File: src/rtl/ps2_key_tracker.sv
// PS/2 set-2 scancode stream to per-key held state with press/release pulses.
// Handles E0/F0 prefixes, typematic repeat, the E1 Pause sequence and error bytes.
module ps2_key_tracker #(
    parameter int                  N_KEYS    = 4,
    parameter logic [N_KEYS*9-1:0] KEY_CODES = {9'h172, 9'h175, 9'h01B, 9'h01D},
    parameter int                  TIMEOUT   = 50000
) (
    input  logic              clk50,
    input  logic              reset,
    input  logic [7:0]        kb_data,
    input  logic              kb_valid,
    output logic [N_KEYS-1:0] key_held,
    output logic [N_KEYS-1:0] key_press,
    output logic [N_KEYS-1:0] key_release,
    output logic              kb_error
);

    localparam int TW = (TIMEOUT > 2) ? $clog2(TIMEOUT) : 1;
    localparam logic [TW-1:0] TMO_MAX = TW'(TIMEOUT - 1);

    typedef enum logic [2:0] {
        IDLE,
        EXT,
        BRK,
        EXT_BRK,
        SKIP
    } state_t;

    state_t            state;
    logic [TW-1:0]     tmo_cnt;
    logic [2:0]        skip_cnt;
    logic              ext;
    logic [8:0]        code;
    logic [N_KEYS-1:0] match;
    logic              is_err;

    // The extended bit comes from the prefix state, not from the byte.
    always_comb begin
        ext    = (state == EXT) || (state == EXT_BRK);
        code   = {ext, kb_data};
        is_err = (kb_data == 8'h00) || (kb_data == 8'hFF) ||
                 (kb_data == 8'hFE) || (kb_data == 8'hAA);
        match  = '0;
        for (int i = 0; i < N_KEYS; i++) begin
            match[i] = (KEY_CODES[9*i +: 9] == code);
        end
    end

    always_ff @(posedge clk50) begin
        if (reset) begin
            state       <= IDLE;
            tmo_cnt     <= '0;
            skip_cnt    <= '0;
            key_held    <= '0;
            key_press   <= '0;
            key_release <= '0;
            kb_error    <= 1'b0;
        end else begin
            key_press   <= '0;
            key_release <= '0;
            kb_error    <= 1'b0;
            if (kb_valid) begin
                tmo_cnt <= '0;
                if (state == SKIP) begin
                    if (skip_cnt <= 3'd1) begin
                        skip_cnt <= '0;
                        state    <= IDLE;
                    end else begin
                        skip_cnt <= skip_cnt - 3'd1;
                    end
                end else if (is_err) begin
                    key_held <= '0;
                    kb_error <= 1'b1;
                    state    <= IDLE;
                end else begin
                    case (state)
                        IDLE: begin
                            if (kb_data == 8'hE0) begin
                                state <= EXT;
                            end else if (kb_data == 8'hF0) begin
                                state <= BRK;
                            end else if (kb_data == 8'hE1) begin
                                state    <= SKIP;
                                skip_cnt <= 3'd7;
                            end else begin
                                key_press <= match & ~key_held;
                                key_held  <= key_held | match;
                            end
                        end
                        EXT: begin
                            if (kb_data == 8'hF0) begin
                                state <= EXT_BRK;
                            end else if (kb_data == 8'hE0) begin
                                state <= EXT;
                            end else begin
                                key_press <= match & ~key_held;
                                key_held  <= key_held | match;
                                state     <= IDLE;
                            end
                        end
                        BRK, EXT_BRK: begin
                            key_release <= match & key_held;
                            key_held    <= key_held & ~match;
                            state       <= IDLE;
                        end
                        default: state <= IDLE;
                    endcase
                end
            end else if (state != IDLE) begin
                // A stalled prefix is dropped so a lost byte cannot wedge decoding.
                if (tmo_cnt == TMO_MAX) begin
                    tmo_cnt  <= '0;
                    skip_cnt <= '0;
                    state    <= IDLE;
                end else begin
                    tmo_cnt <= tmo_cnt + 1'b1;
                end
            end else begin
                tmo_cnt <= '0;
            end
        end
    end

endmodule

File: config.mk
export PLATFORM = ihp-sg13g2
export DESIGN_NAME = ps2_key_tracker
export DESIGN_NICKNAME = d
export VERILOG_FILES = /design/src/rtl/ps2_key_tracker.sv
export SDC_FILE = /design/constraint.sdc
export NUM_CORES = 1
export LEC_CHECK = 0
export ABC_AREA = 1
export CAP_MARGIN = 20
export CORE_MARGIN = 20
export CORE_UTILIZATION = 60
export CTS_CLUSTER_DIAMETER = 200
export CTS_CLUSTER_SIZE = 8
export DETAILED_ROUTE_END_ITERATION = 16
export DONT_BUFFER_PORTS = 1
export GPL_TIMING_DRIVEN = 1
export PLACE_DENSITY = 0.79
export SYNTH_ARGS = -nofsm -noshare
export SYNTH_HDL_FRONTEND = slang
export SYNTH_SLANG_ARGS = --single-unit
File: constraint.sdc
create_clock -name clk50 -period 2.3 [get_ports clk50]
set_input_delay 0.115 -clock clk50 [delete_from_list [all_inputs] [get_ports clk50]]
set_output_delay 0.115 -clock clk50 [all_outputs]
set_load 0.01 [all_outputs]
File: ihp-sg13g2_excerpts/config.mk
# Some lines of ihp-sg13g2/config.mk
# A value set with ?= is a default, which the design's own settings replace.
export DONT_USE_CELLS += \
sg13g2_lgcp_1 \
sg13g2_sighold \
sg13g2_slgcp_1 \
sg13g2_dfrbp_2
export CORE_MARGIN ?= 17.5
export PLACE_DENSITY ?= 0.65
export MIN_ROUTING_LAYER    ?= Metal2
export MAX_ROUTING_LAYER    ?= Metal5
File: ihp-sg13g2_excerpts/tech.lef
# Some lines of ihp-sg13g2/lef/sg13g2_tech.lef
LAYER Metal2
  TYPE ROUTING ;
  DIRECTION VERTICAL ;
  PITCH 0.48 ;
  WIDTH 0.20 ;
END Metal2
LAYER Metal3
  TYPE ROUTING ;
  DIRECTION HORIZONTAL ;
  PITCH 0.42 ;
  WIDTH 0.20 ;
END Metal3
LAYER Metal4
  TYPE ROUTING ;
  DIRECTION VERTICAL ;
  PITCH 0.48 ;
  WIDTH 0.20 ;
END Metal4
LAYER Metal5
  TYPE ROUTING ;
  DIRECTION HORIZONTAL ;
  PITCH 0.42 ;
  WIDTH 0.20 ;
END Metal5
# Some lines of ihp-sg13g2/lef/sg13g2_stdcell.lef
SITE CoreSite
  CLASS CORE ;
  SIZE 0.48 BY 3.78 ;
END CoreSite
File: ihp-sg13g2_excerpts/setRC.tcl
# Some lines of ihp-sg13g2/setRC.tcl
# kohm/um and pF/um, for estimates until the routed wires are extracted.
set_layer_rc -layer Metal2 -resistance 2.53519E-03 -capacitance 1.69121E-04
set_layer_rc -layer Metal3 -resistance 1.54329E-03 -capacitance 1.82832E-04
set_layer_rc -layer Metal4 -resistance 6.31424E-04 -capacitance 1.66454E-04
set_layer_rc -layer Metal5 -resistance 6.84051E-04 -capacitance 8.57431E-05
set_wire_rc -signal -resistance 2.07259E-03 -capacitance 1.73072E-04
set_wire_rc -clock -resistance 2.48603E-03 -capacitance 1.44812E-04
File: ihp-sg13g2_excerpts/cells.lib
/* Excerpt of the cell library that the flow read, with its values unchanged. Cells: for some kinds
   of gate, the type with the most instances after synthesis (run 1). Some cells of the worst setup
   path after layout (run 1) are included. Some of that path's arcs have their delay table, in full.
   Further tables are examples, with their first few index points only. Other cells, attributes and
   tables are omitted. */
/* ihp-sg13g2/lib/sg13g2_stdcell_typ_1p20V_25C.lib */
library (sg13g2_stdcell_typ_1p20V_25C) {
  delay_model : table_lookup;
  capacitive_load_unit (1,pf);
  leakage_power_unit : "1pW";
  time_unit : "1ns";
  voltage_unit : "1V";
  nom_temperature : 25;
  nom_voltage : 1.2;
  operating_conditions (sg13g2_stdcell_typ_1p20V_25C) {
    process : 1;
    temperature : 25;
    voltage : 1.2;
  }
  power_lut_template (POWER_7x7ds1) {
    variable_1 : input_transition_time;
    variable_2 : total_output_net_capacitance;
  }
  lu_table_template (TIMING_DELAY_7x7ds1) {
    variable_1 : input_net_transition;
    variable_2 : total_output_net_capacitance;
  }
  power_lut_template (passive_POWER_7x1ds1) {
    variable_1 : input_transition_time;
  }
  cell (sg13g2_dfrbpq_1) {
    area : 48.9888;
    cell_leakage_power : 510.516;
    pin (Q) {
      direction : "output";
      function : "IQ";
      max_capacitance : 0.3;
    }
    pin (CLK) {
      direction : "input";
      capacitance : 0.00276968;
      rise_capacitance : 0.00296935;
      fall_capacitance : 0.00253673;
      internal_power () {
        rise_power (passive_POWER_7x1ds1) {
          index_1 ("0.0186, 0.0966");
          values ( \
            "0.0110468, 0.0106605" \
          );
        }
      }
    }
    pin (D) {
      direction : "input";
      capacitance : 0.00141962;
      rise_capacitance : 0.00140953;
      fall_capacitance : 0.00142972;
    }
    pin (RESET_B) {
      direction : "input";
      capacitance : 0.00508666;
      rise_capacitance : 0.00509659;
      fall_capacitance : 0.00507838;
    }
    ff (IQ,IQN) {
      clear : "RESET_B'";
      clocked_on : "CLK";
      next_state : "D";
    }
  }
  cell (sg13g2_inv_1) {
    area : 5.4432;
    cell_leakage_power : 63.0032;
    pin (Y) {
      direction : "output";
      function : "!(A)";
      max_capacitance : 0.3;
    }
    pin (A) {
      direction : "input";
      capacitance : 0.00286745;
      rise_capacitance : 0.0029192;
      fall_capacitance : 0.00281571;
    }
  }
  cell (sg13g2_nand4_1) {
    area : 10.8864;
    pin (Y) {
      direction : "output";
      function : "!(A*B*C*D)";
      max_capacitance : 0.3;
      timing () {
        related_pin : "A";
        timing_sense : negative_unate;
        timing_type : combinational;
        cell_fall (TIMING_DELAY_7x7ds1) {
          index_1 ("0.0186, 0.0966, 0.174, 0.3294, 0.6408, 1.263, 2.5074");
          index_2 ("0.001, 0.0234, 0.039, 0.0648, 0.108, 0.18, 0.3");
          values ( \
            "0.0571422, 0.23621, 0.358715, 0.560983, 0.899797, 1.46363, 2.40448", \
            "0.0832838, 0.269501, 0.392465, 0.595222, 0.934148, 1.49842, 2.43911", \
            "0.101703, 0.302745, 0.426483, 0.629321, 0.968394, 1.53301, 2.47339", \
            "0.128065, 0.362824, 0.492718, 0.69756, 1.03638, 1.60097, 2.54196", \
            "0.166688, 0.458366, 0.607765, 0.829731, 1.17673, 1.74079, 2.68016", \
            "0.222943, 0.598115, 0.783269, 1.04512, 1.43144, 2.02012, 2.9652", \
            "0.306275, 0.798252, 1.03454, 1.36326, 1.83016, 2.50546, 3.51282" \
          );
        }
      }
    }
    pin (A) {
      direction : "input";
      capacitance : 0.00287103;
      rise_capacitance : 0.00290247;
      fall_capacitance : 0.00283958;
    }
    pin (B) {
      direction : "input";
      capacitance : 0.00301034;
      rise_capacitance : 0.00310698;
      fall_capacitance : 0.00291369;
    }
    pin (C) {
      direction : "input";
      capacitance : 0.00302907;
      rise_capacitance : 0.00313842;
      fall_capacitance : 0.00291972;
    }
    pin (D) {
      direction : "input";
      capacitance : 0.00299934;
      rise_capacitance : 0.00312127;
      fall_capacitance : 0.00287742;
    }
  }
  cell (sg13g2_nor2_1) {
    area : 7.2576;
    cell_leakage_power : 82.9235;
    pin (Y) {
      direction : "output";
      function : "!(A+B)";
      max_capacitance : 0.3;
      internal_power () {
        related_pin : "B";
        rise_power (POWER_7x7ds1) {
          index_1 ("0.0186, 0.0966, 0.174");
          index_2 ("0.001, 0.0234");
          values ( \
            "0.00214703, 0.00254861", \
            "0.00206685, 0.00230515", \
            "0.00221496, 0.00228389" \
          );
        }
      }
    }
    pin (A) {
      direction : "input";
      capacitance : 0.00304068;
      rise_capacitance : 0.00301218;
      fall_capacitance : 0.00306918;
    }
    pin (B) {
      direction : "input";
      capacitance : 0.00291906;
      rise_capacitance : 0.00299277;
      fall_capacitance : 0.00284534;
    }
  }
  cell (sg13g2_nor2b_2) {
    area : 12.7008;
    pin (Y) {
      direction : "output";
      function : "!(A+!B_N)";
      max_capacitance : 0.6;
      timing () {
        related_pin : "B_N";
        timing_sense : positive_unate;
        timing_type : combinational;
        cell_rise (TIMING_DELAY_7x7ds1) {
          index_1 ("0.0186, 0.0966, 0.174, 0.3294, 0.6408, 1.263, 2.5074");
          index_2 ("0.001, 0.0468, 0.078, 0.1296, 0.216, 0.36, 0.6");
          values ( \
            "0.0785573, 0.213982, 0.30378, 0.452294, 0.700361, 1.11411, 1.80351", \
            "0.116584, 0.252127, 0.34221, 0.490906, 0.739416, 1.15316, 1.84362", \
            "0.14183, 0.278166, 0.368214, 0.51686, 0.765546, 1.17908, 1.86885", \
            "0.178896, 0.316831, 0.406917, 0.555457, 0.803968, 1.21797, 1.90772", \
            "0.230183, 0.372619, 0.462722, 0.611102, 0.859727, 1.27363, 1.96328", \
            "0.299348, 0.451771, 0.541562, 0.690273, 0.938432, 1.35275, 2.04218", \
            "0.39223, 0.563752, 0.653312, 0.801278, 1.05065, 1.46385, 2.15312" \
          );
        }
      }
    }
    pin (A) {
      direction : "input";
      capacitance : 0.00567165;
      rise_capacitance : 0.00582798;
      fall_capacitance : 0.00551533;
    }
    pin (B_N) {
      direction : "input";
      capacitance : 0.00268047;
      rise_capacitance : 0.00272502;
      fall_capacitance : 0.00263592;
    }
  }
}
==> The excerpt's cells in the synthesized netlist (run 1) <==
{ "synth_cell_usage": {"columns": ["cell", "n", "total_area_um2"], "rows": [
  ["inv_1", 39, 212.3],
  ["nor2_1", 36, 261.3],
  ["dfrbpq_1", 35, 1714.6],
  ["nand4_1", 10, 108.9],
  ["nor2b_2", 1, 12.7],
  ["types not in the excerpt (17)", 109, 1016.1],
  ["all cells", 230, 3325.8]
]} }

==> Cell delays on the worst setup path of the routed design (run 1) <==
Loads are pin plus wire capacitance. Wire resistance can move a delay away from a plain table lookup.
{ "layout_path_start": {"path_type": "register -> register", "launch_clock_arrival_ns": 0.2144} }
{ "layout_path_arcs": {"columns": ["cell", "pins", "edge_in_out", "input_wire_delay_ns", "input_transition_ns", "fanout", "load_pF", "arc_delay_ns"], "rows": [
  ["dfrbpq_1", "CLK -> Q", "rise -> rise", 0.0000, 0.0393, 3, 0.0152, 0.2076],
  ["nand2_2", "A -> Y", "rise -> fall", 0.0001, 0.0699, 3, 0.0154, 0.0774],
  ["nor3_2", "C -> Y", "fall -> rise", 0.0002, 0.0634, 5, 0.0189, 0.1420],
  ["nand4_1", "A -> Y", "rise -> fall", 0.0001, 0.1517, 3, 0.0142, 0.2122],
  ["nor3_2", "C -> Y", "fall -> rise", 0.0002, 0.1962, 4, 0.0166, 0.1667],
  ["nand4_1", "A -> Y", "rise -> fall", 0.0002, 0.1545, 3, 0.0136, 0.2082],
  ["nor3_2", "C -> Y", "fall -> rise", 0.0001, 0.1908, 4, 0.0208, 0.1868],
  ["nand2_2", "A -> Y", "rise -> fall", 0.0003, 0.1775, 2, 0.0085, 0.0847],
  ["nand2b_2", "B -> Y", "fall -> rise", 0.0000, 0.0616, 1, 0.0041, 0.0357],
  ["nor2b_2", "B_N -> Y", "rise -> rise", 0.0000, 0.0280, 1, 0.0019, 0.0858]
]} }
{ "layout_capture": {"arrival_ns": 1.6230, "t_required_ns": 2.3995, "setup_slack_ns": 0.7766} }

==> results_dict.tcl, run 1 <==
set metrics [dict create \
    share_of_power_burned_in_registers 0.705 \
    number_of_max_fanout_violations_in_the_final_report 0 \
    fin_nets 288 \
    vias_per_cell 5.63 \
    layout_common_cells "sg13g2_inv_1, sg13g2_nor2_1, sg13g2_dfrbpq_1, sg13g2_tiehi, sg13g2_nor3_1" \
    cts_hold_bufs 1 \
    placementRows 18 \
    final_common_cell "sg13g2_inv_1" \
    timing.final.crit_period_ps 1520 \
    preCtsSetupSlack_ps 779 \
    tritoncts.num_buffers 9 \
    grt_overflow 0 \
    dp_hpwl_mm 4.06 \
    ctsLongestPathBuffers 2 \
    internal-power_uw 995 \
    well_tap_count 0 \
    metal2Wirelength_mm 2.63 \
    worstRegToRegCells 9 \
    antenna_violations_before_repair 0 \
    path_max_fanout 5 \
    finalCritPeriodShare 0.662 \
    cp_data_arrival_time_ps 1620 \
    detail_route.iter0.violations 69 \
    post_route_cells_drive_above_1_share 0.0607 \
    worst_hold_path.num_cells 2 \
    avgRoutedWirePerCell_um 18.6 \
    drtAntennaViolNets 0 \
    floorplan.die.width_um 114 \
    synth-warning-count 1 \
    worstSetupPathType "reg -> reg" \
    grt_pass1_wl_mm 8.52 \
    clockRootBuffer "sg13g2_buf_4" \
    antenna-diode-count 0 \
    io-pin-count 24 \
    leak_uw 0.0943 \
    cts.sink_count 35 \
    max_slew.worst_pin.slew_ps 329 \
    initial_core_util 0.661 \
    syn-cell-area_mm2 0.00333 \
    detailedRoute.firstPassIterationCount 4 \
    critical_path.endpoint_type "register" \
    netlist_instances 230 \
    die_h_um 114 \
    vdd_ir_drop_max_mv 3.12 \
    route.final.wire_length_mm 5.21 \
    clk_latency_ps 220 \
    layout_stage_area_growth_over_the_synthesis_result_pct 13.1 \
    synth-seq-cells 35 \
    portBuffers 0 \
    crit_required_ps 2400 \
    cts_repair_resize_count 0 \
    status "finished clean" \
    drcViolationCount 0 \
    hold_path.class "in -> reg" \
    setup.worst_path.start_class "register" \
    tritoncts_clock_tree "done" \
    synthDistinctLibCells 22 \
    switching_share 0.158 \
    coreArea_mm2 0.00503 \
    finalNonFillerCells 280 \
    synth-seq-area-share 0.516 \
    first_global_vias 1547 \
    final.fill_count 224 \
    maximum_number_of_pins_on_one_net_before_global_route_repair 9 \
    power_frac_clock 0.248 \
    synthesis.area_per_instance_um2 14.5 \
    combPwrFrac 0.047 \
    setup_tns_ps 0 \
    final_setup_violation_count 0 \
    fin_ws_ps 777 \
    detailroute.via_count 1575 \
    worst_clock_skew_ps 8.23 \
    register_area_mm2 0.00171 \
    finalMaxSlewViolations 0 \
    max_freq_mhz 656 \
    grt_setup_unrepaired "no" \
    detailroute.wirelength.metal3_mm 2.47 \
    gp_congestion 0.469 \
    power-per-cell-area_mw_per_mm2 314 \
    cts-htree-levels 3 \
    place_inst 264 \
    clk_transition_reported_paths_ps 40 \
    route.metal4.wl_um 110 \
    area_of_the_multi_input_gates_mm2 0.00138 \
    maxCapViolCount 0 \
    timing.final.hold_violations 0 \
    floorplan.die_area_mm2 0.0131 \
    groute.usage.overall 0.0595 \
    slew-limit-headroom 0.869 \
    power.net_switching_uw 187 \
    cts_setup_buffers 0 \
]
## worst max-delay path: stages (launching register included)
cell	delay (ps)
sg13g2_dfrbpq_1	210
sg13g2_nand2_2	80
sg13g2_nor3_2	140
sg13g2_nand4_1	210
sg13g2_nor3_2	170
sg13g2_nand4_1	210
sg13g2_nor3_2	190
sg13g2_nand2_2	80
sg13g2_nand2b_2	40
sg13g2_nor2b_2	90
## per-stage QoR
step / cell area (um^2) / utilization / total power [uW] / hold slack [ps]
after floorplan: 3570 / - / 885 / 168
after global routing: 3760 / 0.748 / 1230 / 17.2
after global placement: 3570 / 0.710 / 893 / 171
after CTS: 3750 / 0.745 / 1190 / 4.77
final: 3760 / 0.748 / 1180 / 15.1
after detailed placement: 3570 / 0.710 / 894 / 176
## final timing paths
| check | from | end | slack (ps) |
|---|---|---|---|
| worst min-delay path | kb_valid | state[0] | 20 |
| worst min register to register | tmo_cnt[0] | tmo_cnt[0] | 290 |
| worst max-delay path | tmo_cnt[0] | tmo_cnt[15] | 780 |
| worst max register to register | tmo_cnt[0] | tmo_cnt[15] | 780 |
## registers in the layout, indices dropped and copies added, names as in the netlist
signal       count
kb_error         1
skip_cnt         3
state            3
key_held         4
tmo_cnt         16
key_release      4
key_press        4
## power groups by stage
stage | combinational, uW | sequential, uW | clock, uW
2_1_floorplan | 43.6 | 841 | 0
3_3_place_gp | 50.4 | 843 | 0
3_5_place_dp | 51.2 | 843 | 0
4_1_cts | 53.0 | 833 | 302
5_1_grt | 63.0 | 832 | 333
6_report | 55.7 | 833 | 293
## cells in the mapped netlist
library cell | n | area (um^2)
sg13g2_nor4_1 | 12 | 131
sg13g2_nor3_2 | 3 | 49.0
sg13g2_nand3b_1 | 1 | 12.7
sg13g2_nand2_1 | 19 | 138
sg13g2_nand3_1 | 10 | 90.7
sg13g2_xor2_1 | 1 | 14.5
sg13g2_nand2b_1 | 2 | 18.1
sg13g2_nand4_1 | 10 | 109
sg13g2_buf_1 | 2 | 14.5
sg13g2_and2_1 | 3 | 27.2
sg13g2_a21oi_1 | 10 | 90.7
sg13g2_dfrbpq_1 | 35 | 1710
sg13g2_nor2_1 | 36 | 261
sg13g2_a21o_1 | 1 | 12.7
sg13g2_nor2b_2 | 1 | 12.7
sg13g2_o21ai_1 | 11 | 99.8
sg13g2_nand2b_2 | 1 | 14.5
sg13g2_nor2b_1 | 4 | 36.3
sg13g2_inv_1 | 39 | 212
sg13g2_nand2_2 | 3 | 32.7
sg13g2_tiehi | 1 | 7.26
sg13g2_nor3_1 | 25 | 227
## routing by layer
layer | track usage | share of wire
Metal5 | 0 | 0
Metal4 | 0 | 0.021
Metal3 | 0.102 | 0.47
Metal2 | 0.140 | 0.50
## cells by family (layout without fill, tap and decap cells)
| logic type | Yosys count | in the layout | synth area share |
|---|---|---|---|
| flops | 35 | 35 | 0.516 |
| compound gates | 22 | 22 | 0.0611 |
| simple gates | 130 | 130 | 0.349 |
| buf+inv | 41 | 57 | 0.0682 |
| xor+xnor | 1 | 1 | 0.00436 |
| other cells | 1 | 35 | 0.00218 |
## final cells by class
| class | count | area share |
|---|---|---|
| Inverter | 39 | 0.0564 |
| Clock inverter | 5 | 0.00723 |
| Multi-Input combinational cell | 153 | 0.366 |
| Clock buffer | 9 | 0.0347 |
| Tie cell | 35 | 0.0675 |
| Sequential cell | 35 | 0.456 |
| Timing Repair Buffer | 4 | 0.0125 |
Note: power is estimated with default switching activity, not from simulation.
==> inputs of run 2 (changes only) <==
- ABC_AREA: 1 -> 0
- clock period: 2.3 -> 1.41 ns (I/O delays scaled with it)
==> results_dict.tcl, run 2 <==
set metrics [dict create \
    synthDominantAreaCellType "sg13g2_dfrbpq_1" \
    vdd_ir_drop_max_mv 2.86 \
    max_freq_mhz 770 \
    cp_data_arrival_time_ps 1400 \
    grt_pass1_wl_mm 8.86 \
    io-pin-count 24 \
    cpPeakStageDelay_ps 280 \
    max_slew.worst_pin.slew_ps 309 \
    floorplan.die.width_um 116 \
    tritoncts.num_buffers 9 \
    final.fill_count 259 \
    detailedRoute.firstPassIterationCount 4 \
    timing.final.hold_violations 0 \
    vias_per_cell 5.73 \
    power_frac_clock 0.257 \
    ctsLongestPathBuffers 2 \
    layout_stage_area_growth_over_the_synthesis_result_pct 12.9 \
    syn-cell-area_mm2 0.00348 \
    tritoncts_clock_tree "done" \
    netlist.area_leader.share 0.492 \
    synthesis.area_per_instance_um2 16.4 \
    antenna_violations_before_repair 0 \
    dp_hpwl_mm 4.02 \
    power-per-cell-area_mw_per_mm2 482 \
    portBuffers 0 \
    worstSetupPathType "reg -> reg" \
    first_global_vias 1528 \
    number_of_max_fanout_violations_in_the_final_report 0 \
    drcViolationCount 0 \
    internal-power_uw 1610 \
    largest_register_ff_count 16 \
    share_of_power_burned_in_registers 0.708 \
    slew-limit-headroom 0.877 \
    finalNonFillerCells 265 \
    synth-warning-count 1 \
    register_area_mm2 0.00171 \
    maxCapViolCount 0 \
    maximum_number_of_pins_on_one_net_before_global_route_repair 10 \
    synth-seq-cells 35 \
    synthDistinctLibCells 31 \
    post_route_cells_drive_above_1_share 0.0528 \
    setup_tns_ps 0 \
    cts_setup_buffers 0 \
    combPwrFrac 0.035 \
    status "finished clean" \
    area_of_the_multi_input_gates_mm2 0.00160 \
    fin_nets 273 \
    clk_transition_reported_paths_ps 50 \
    cp_slowest_cell "sg13g2_nand4_1" \
    worst_clock_skew_ps 11.0 \
    synth-seq-area-share 0.492 \
    initial_core_util 0.640 \
    netlist_instances 212 \
    critical_path.endpoint_type "register" \
    hold_path.class "in -> reg" \
    layout_common_cells "sg13g2_dfrbpq_1, sg13g2_tiehi, sg13g2_inv_1" \
    power.net_switching_uw 287 \
    place_inst 247 \
    synth_top_cells_by_area "sg13g2_dfrbpq_1, sg13g2_nand2_1, sg13g2_xnor2_1" \
    gp_congestion 0.513 \
    max_flop_register "tmo_cnt" \
    antenna-diode-count 0 \
    finalCritPeriodShare 0.921 \
    category_of_cells_accounting_for_the_largest_share_of_critical_path_delay "simple AND/OR/NAND/NOR gates" \
    critical_path_cell_sequence "and4_1, nand4_1, nor4_1, xnor2_1, nor2_1" \
    grt_setup_unrepaired "no" \
    detail_route.iter0.violations 84 \
    finalMaxSlewViolations 0 \
    floorplan.die_area_mm2 0.0135 \
    grt_overflow 0 \
    clk_latency_ps 230 \
    coreArea_mm2 0.00545 \
    avgRoutedWirePerCell_um 20.5 \
    leak_uw 0.108 \
    worstPathBufferInverterCount 0 \
    path_max_fanout 6 \
    placementRows 19 \
    cts_repair_resize_count 0 \
    cts.sink_count 35 \
    die_h_um 116 \
    clockRootBuffer "sg13g2_buf_4" \
    groute.usage.overall 0.0587 \
    route.final.wire_length_mm 5.45 \
    synth_most_common_cell "sg13g2_dfrbpq_1" \
    well_tap_count 0 \
    drtAntennaViolNets 0 \
    cts-htree-levels 3 \
    switching_share 0.151 \
    timing.final.crit_period_ps 1300 \
    ys_dominant_reg_cell "sg13g2_dfrbpq_1" \
    detailroute.via_count 1519 \
    setup.worst_path.start_class "register" \
    final_setup_violation_count 0 \
    crit_required_ps 1510 \
    synth.top_cells.by_count "sg13g2_dfrbpq_1, sg13g2_nand2_1, sg13g2_nor2_1, sg13g2_inv_1, sg13g2_nor4_1" \
]
run 2: per-layer routing:
metal / up-vias / wire length [um] / share of wire / track usage
Metal1: 831 / - / - / -
Metal5: - / 0 / 0 / 0
Metal4: 0 / 145 / 0.027 / 0.00140
Metal2: 654 / 2810 / 0.52 / 0.149
Metal3: 34 / 2490 / 0.46 / 0.0917
run 2: kinds of logic after synthesis:
family / after synthesis / synth area share
mux: 5 / 0.0260
simple gates: 108 / 0.291
xor+xnor: 15 / 0.0625
buf+inv: 24 / 0.0453
flops: 35 / 0.492
other cells: 1 / 0.00208
compound gates: 24 / 0.0807
run 2: power groups by stage:
| stage | Sequential (uW) | Clock, uW | Combinational (uW) |
|---|---|---|---|
| 2_1_floorplan | 1360 | 0 | 45.3 |
| 3_3_place_gp | 1360 | 0 | 53.1 |
| 3_5_place_dp | 1360 | 0 | 54.2 |
| 4_1_cts | 1340 | 505 | 62.5 |
| 5_1_grt | 1340 | 544 | 72.5 |
| 6_report | 1340 | 487 | 65.7 |
run 2: area by class of cell:
type	count	area share
Multi-Input combinational cell	152	0.408
Tie cell	35	0.0646
Sequential cell	35	0.436
Timing Repair Buffer	9	0.0235
Inverter	20	0.0277
Clock buffer	9	0.0332
Clock inverter	5	0.00692
run 2: tightest hold or removal path, stage by stage:
cell and delay, ps:
sg13g2_nor3_1 60, sg13g2_nand2_1 50, sg13g2_nor3_1 30
run 2: what timing repair did:
action                                 4_1_cts  5_1_grt
hold buffers                                 3        0
endpoints found under the hold margin       11        0
setup endpoints to repair                    0        0
run 2: final timing paths:
kind                            slack (ps)        start             end  cells after the start
worst min-delay path                    10   kb_data[2]  key_release[1]                      3
worst max-delay path                   110   tmo_cnt[0]     tmo_cnt[14]                      5
worst max register to register         110   tmo_cnt[0]     tmo_cnt[14]                      5
worst min register to register         320  key_held[3]    key_press[3]                      1
run 2: metrics by stage:
| step | instance area [um^2] | hold WS (ps) | setup slack [ps] | power, uW | util |
|---|---|---|---|---|---|
| 3_3_place_gp | 3720 | 129 | 160 | 1410 | 0.683 |
| 6_report | 3930 | 13.7 | 111 | 1900 | 0.722 |
| 5_1_grt | 3930 | 1.33 | 35.4 | 1960 | 0.722 |
| 4_1_cts | 3920 | 1.34 | 122 | 1910 | 0.721 |
| 2_1_floorplan | 3730 | 164 | 230 | 1410 | - |
| 3_5_place_dp | 3720 | 133 | 130 | 1410 | 0.683 |
==> inputs of run 3 (changes only) <==
- CORE_ASPECT_RATIO: not set -> 0.7
- TNS_END_PERCENT: not set -> 5
==> results_dict.tcl, run 3 (same netlist as run 2, synthesis figures left out) <==
set metrics [dict create \
    hold_path.class "in -> reg" \
    layout_stage_area_growth_over_the_synthesis_result_pct 13.4 \
    detail_route.iter0.violations 53 \
    layout_common_cells "sg13g2_dfrbpq_1, sg13g2_tiehi, sg13g2_inv_1" \
    maximum_number_of_pins_on_one_net_before_global_route_repair 9 \
    antenna-diode-count 0 \
    setup.worst_path.start_class "register" \
    detailedRoute.firstPassIterationCount 4 \
    avgRoutedWirePerCell_um 20.7 \
    dp_hpwl_mm 4.22 \
    p_total_uw 1870 \
    placementRows 16 \
    max_freq_mhz 777 \
    route.metal4.wl_um 95 \
    cts_setup_buffers 0 \
    clk_latency_ps 220 \
    clk_transition_reported_paths_ps 40 \
    preCtsSetupSlack_ps 137 \
    detailroute.wirelength.metal3_mm 2.74 \
    leak_uw 0.112 \
    crit_path_end "state[2]" \
    crit_required_ps 1510 \
    path_max_fanout 6 \
    fin_nets 274 \
    floorplan.die_area_mm2 0.0136 \
    antenna_violations_before_repair 0 \
    ctsLongestPathBuffers 2 \
    first_global_vias 1610 \
    well_tap_count 0 \
    largest_register_ff_count 16 \
    detailroute.via_count 1530 \
    tritoncts.num_buffers 9 \
    fin_ws_ps 124 \
    tritoncts_clock_tree "done" \
    timing.final.crit_period_ps 1290 \
    max_slew.worst_pin.slew_ps 272 \
    metal2Wirelength_mm 2.67 \
    power-per-cell-area_mw_per_mm2 474 \
    vias_per_cell 5.75 \
    finalCritPeriodShare 0.912 \
    io-pin-count 24 \
    cp-startpoint "tmo_cnt[1]" \
    post_route_cells_drive_above_1_share 0.0564 \
    drcViolationCount 0 \
    reg2reg_slack_ps 120 \
    gp_congestion 0.473 \
    rr_endpoint "state[2]" \
    worst_clock_skew_ps 4.06 \
    coreArea_mm2 0.00549 \
    route.final.wire_length_mm 5.50 \
    cts-htree-levels 3 \
    initial_core_util 0.635 \
    critical_path.endpoint_type "register" \
    groute.usage.overall 0.0606 \
    grt_setup_unrepaired "no" \
    final_setup_violation_count 0 \
    area_of_the_multi_input_gates_mm2 0.00161 \
    grt_pass1_wl_mm 9.28 \
    worstRegToRegCells 5 \
    clockRootBuffer "sg13g2_buf_4" \
    vdd_ir_drop_max_mv 3.22 \
    finish.utilization 0.720 \
    holdWs_ps 14.1 \
    final.fill_count 247 \
    setup_tns_ps 0 \
    drtAntennaViolNets 0 \
    number_of_max_fanout_violations_in_the_final_report 0 \
    die_h_um 104 \
    worstSetupPathType "reg -> reg" \
    timing.final.hold_violations 0 \
    slew-limit-headroom 0.892 \
    cts.sink_count 35 \
    regToRegStartpoint "tmo_cnt[1]" \
    register_area_mm2 0.00171 \
    floorplan.die.width_um 131 \
    maxCapViolCount 0 \
    portBuffers 0 \
    max_flop_register "tmo_cnt" \
    finalMaxSlewViolations 0 \
    grt_overflow 0 \
    cp_data_arrival_time_ps 1390 \
    status "finished clean" \
]
## run 3: what timing repair did
item | CTS | global route
gates resized for setup | 0 | 1
setup endpoints to repair | 0 | 1
endpoints found under the hold margin | 10 | 0
hold buffers | 3 | 0
## run 3: power breakdown
group / internal, uW / switching [uW]
registers: 1340 / 1.70
logic: 22.2 / 41.5
clock network: 244 / 220
## run 3: metal layers
metal / vias to the layer above / global-route usage / part of all wire
Metal3: 30 / 0.106 / 0.50
Metal5: - / 0 / 0
Metal2: 663 / 0.141 / 0.48
Metal4: 0 / 0 / 0.017
Metal1: 837 / - / -
## run 3: cell type report
type | instances | share of cell area
clock buffers | 9 | 0.0331
clock inverters | 5 | 0.00689
inverters | 20 | 0.0276
multi-input cells | 152 | 0.409
flip-flops and latches | 35 | 0.434
tie cells | 35 | 0.0643
repair buffers | 10 | 0.0253
## run 3: critical path: stages (launching register included)
cell	delay, ps
sg13g2_dfrbpq_1	210
sg13g2_and4_1	240
sg13g2_and4_1	210
sg13g2_a21oi_2	100
sg13g2_a221oi_1	190
sg13g2_mux2_1	220
## run 3: worst min-delay path by stage
| stage | startpoint | end | slack [ps] | depth (start not counted) |
|---|---|---|---|---|
| after floorplan | kb_valid | kb_error | 160 | 1 |
| after global placement | reset | key_held[2] | 140 | 1 |
| after detailed placement | reset | skip_cnt[0] | 140 | 1 |
| after CTS | reset | state[2] | 8 | 2 |
| after global routing | reset | state[2] | 8 | 2 |
| final | kb_data[4] | state[0] | 10 | 2 |
## run 3: through the flow
stage / std cells / instance area [um^2]
3_5_place_dp: 249 / 3730
2_1_floorplan: 246 / 3730
4_1_cts: 266 / 3940
3_3_place_gp: 249 / 3730
6_report: 266 / 3950
5_1_grt: 266 / 3950
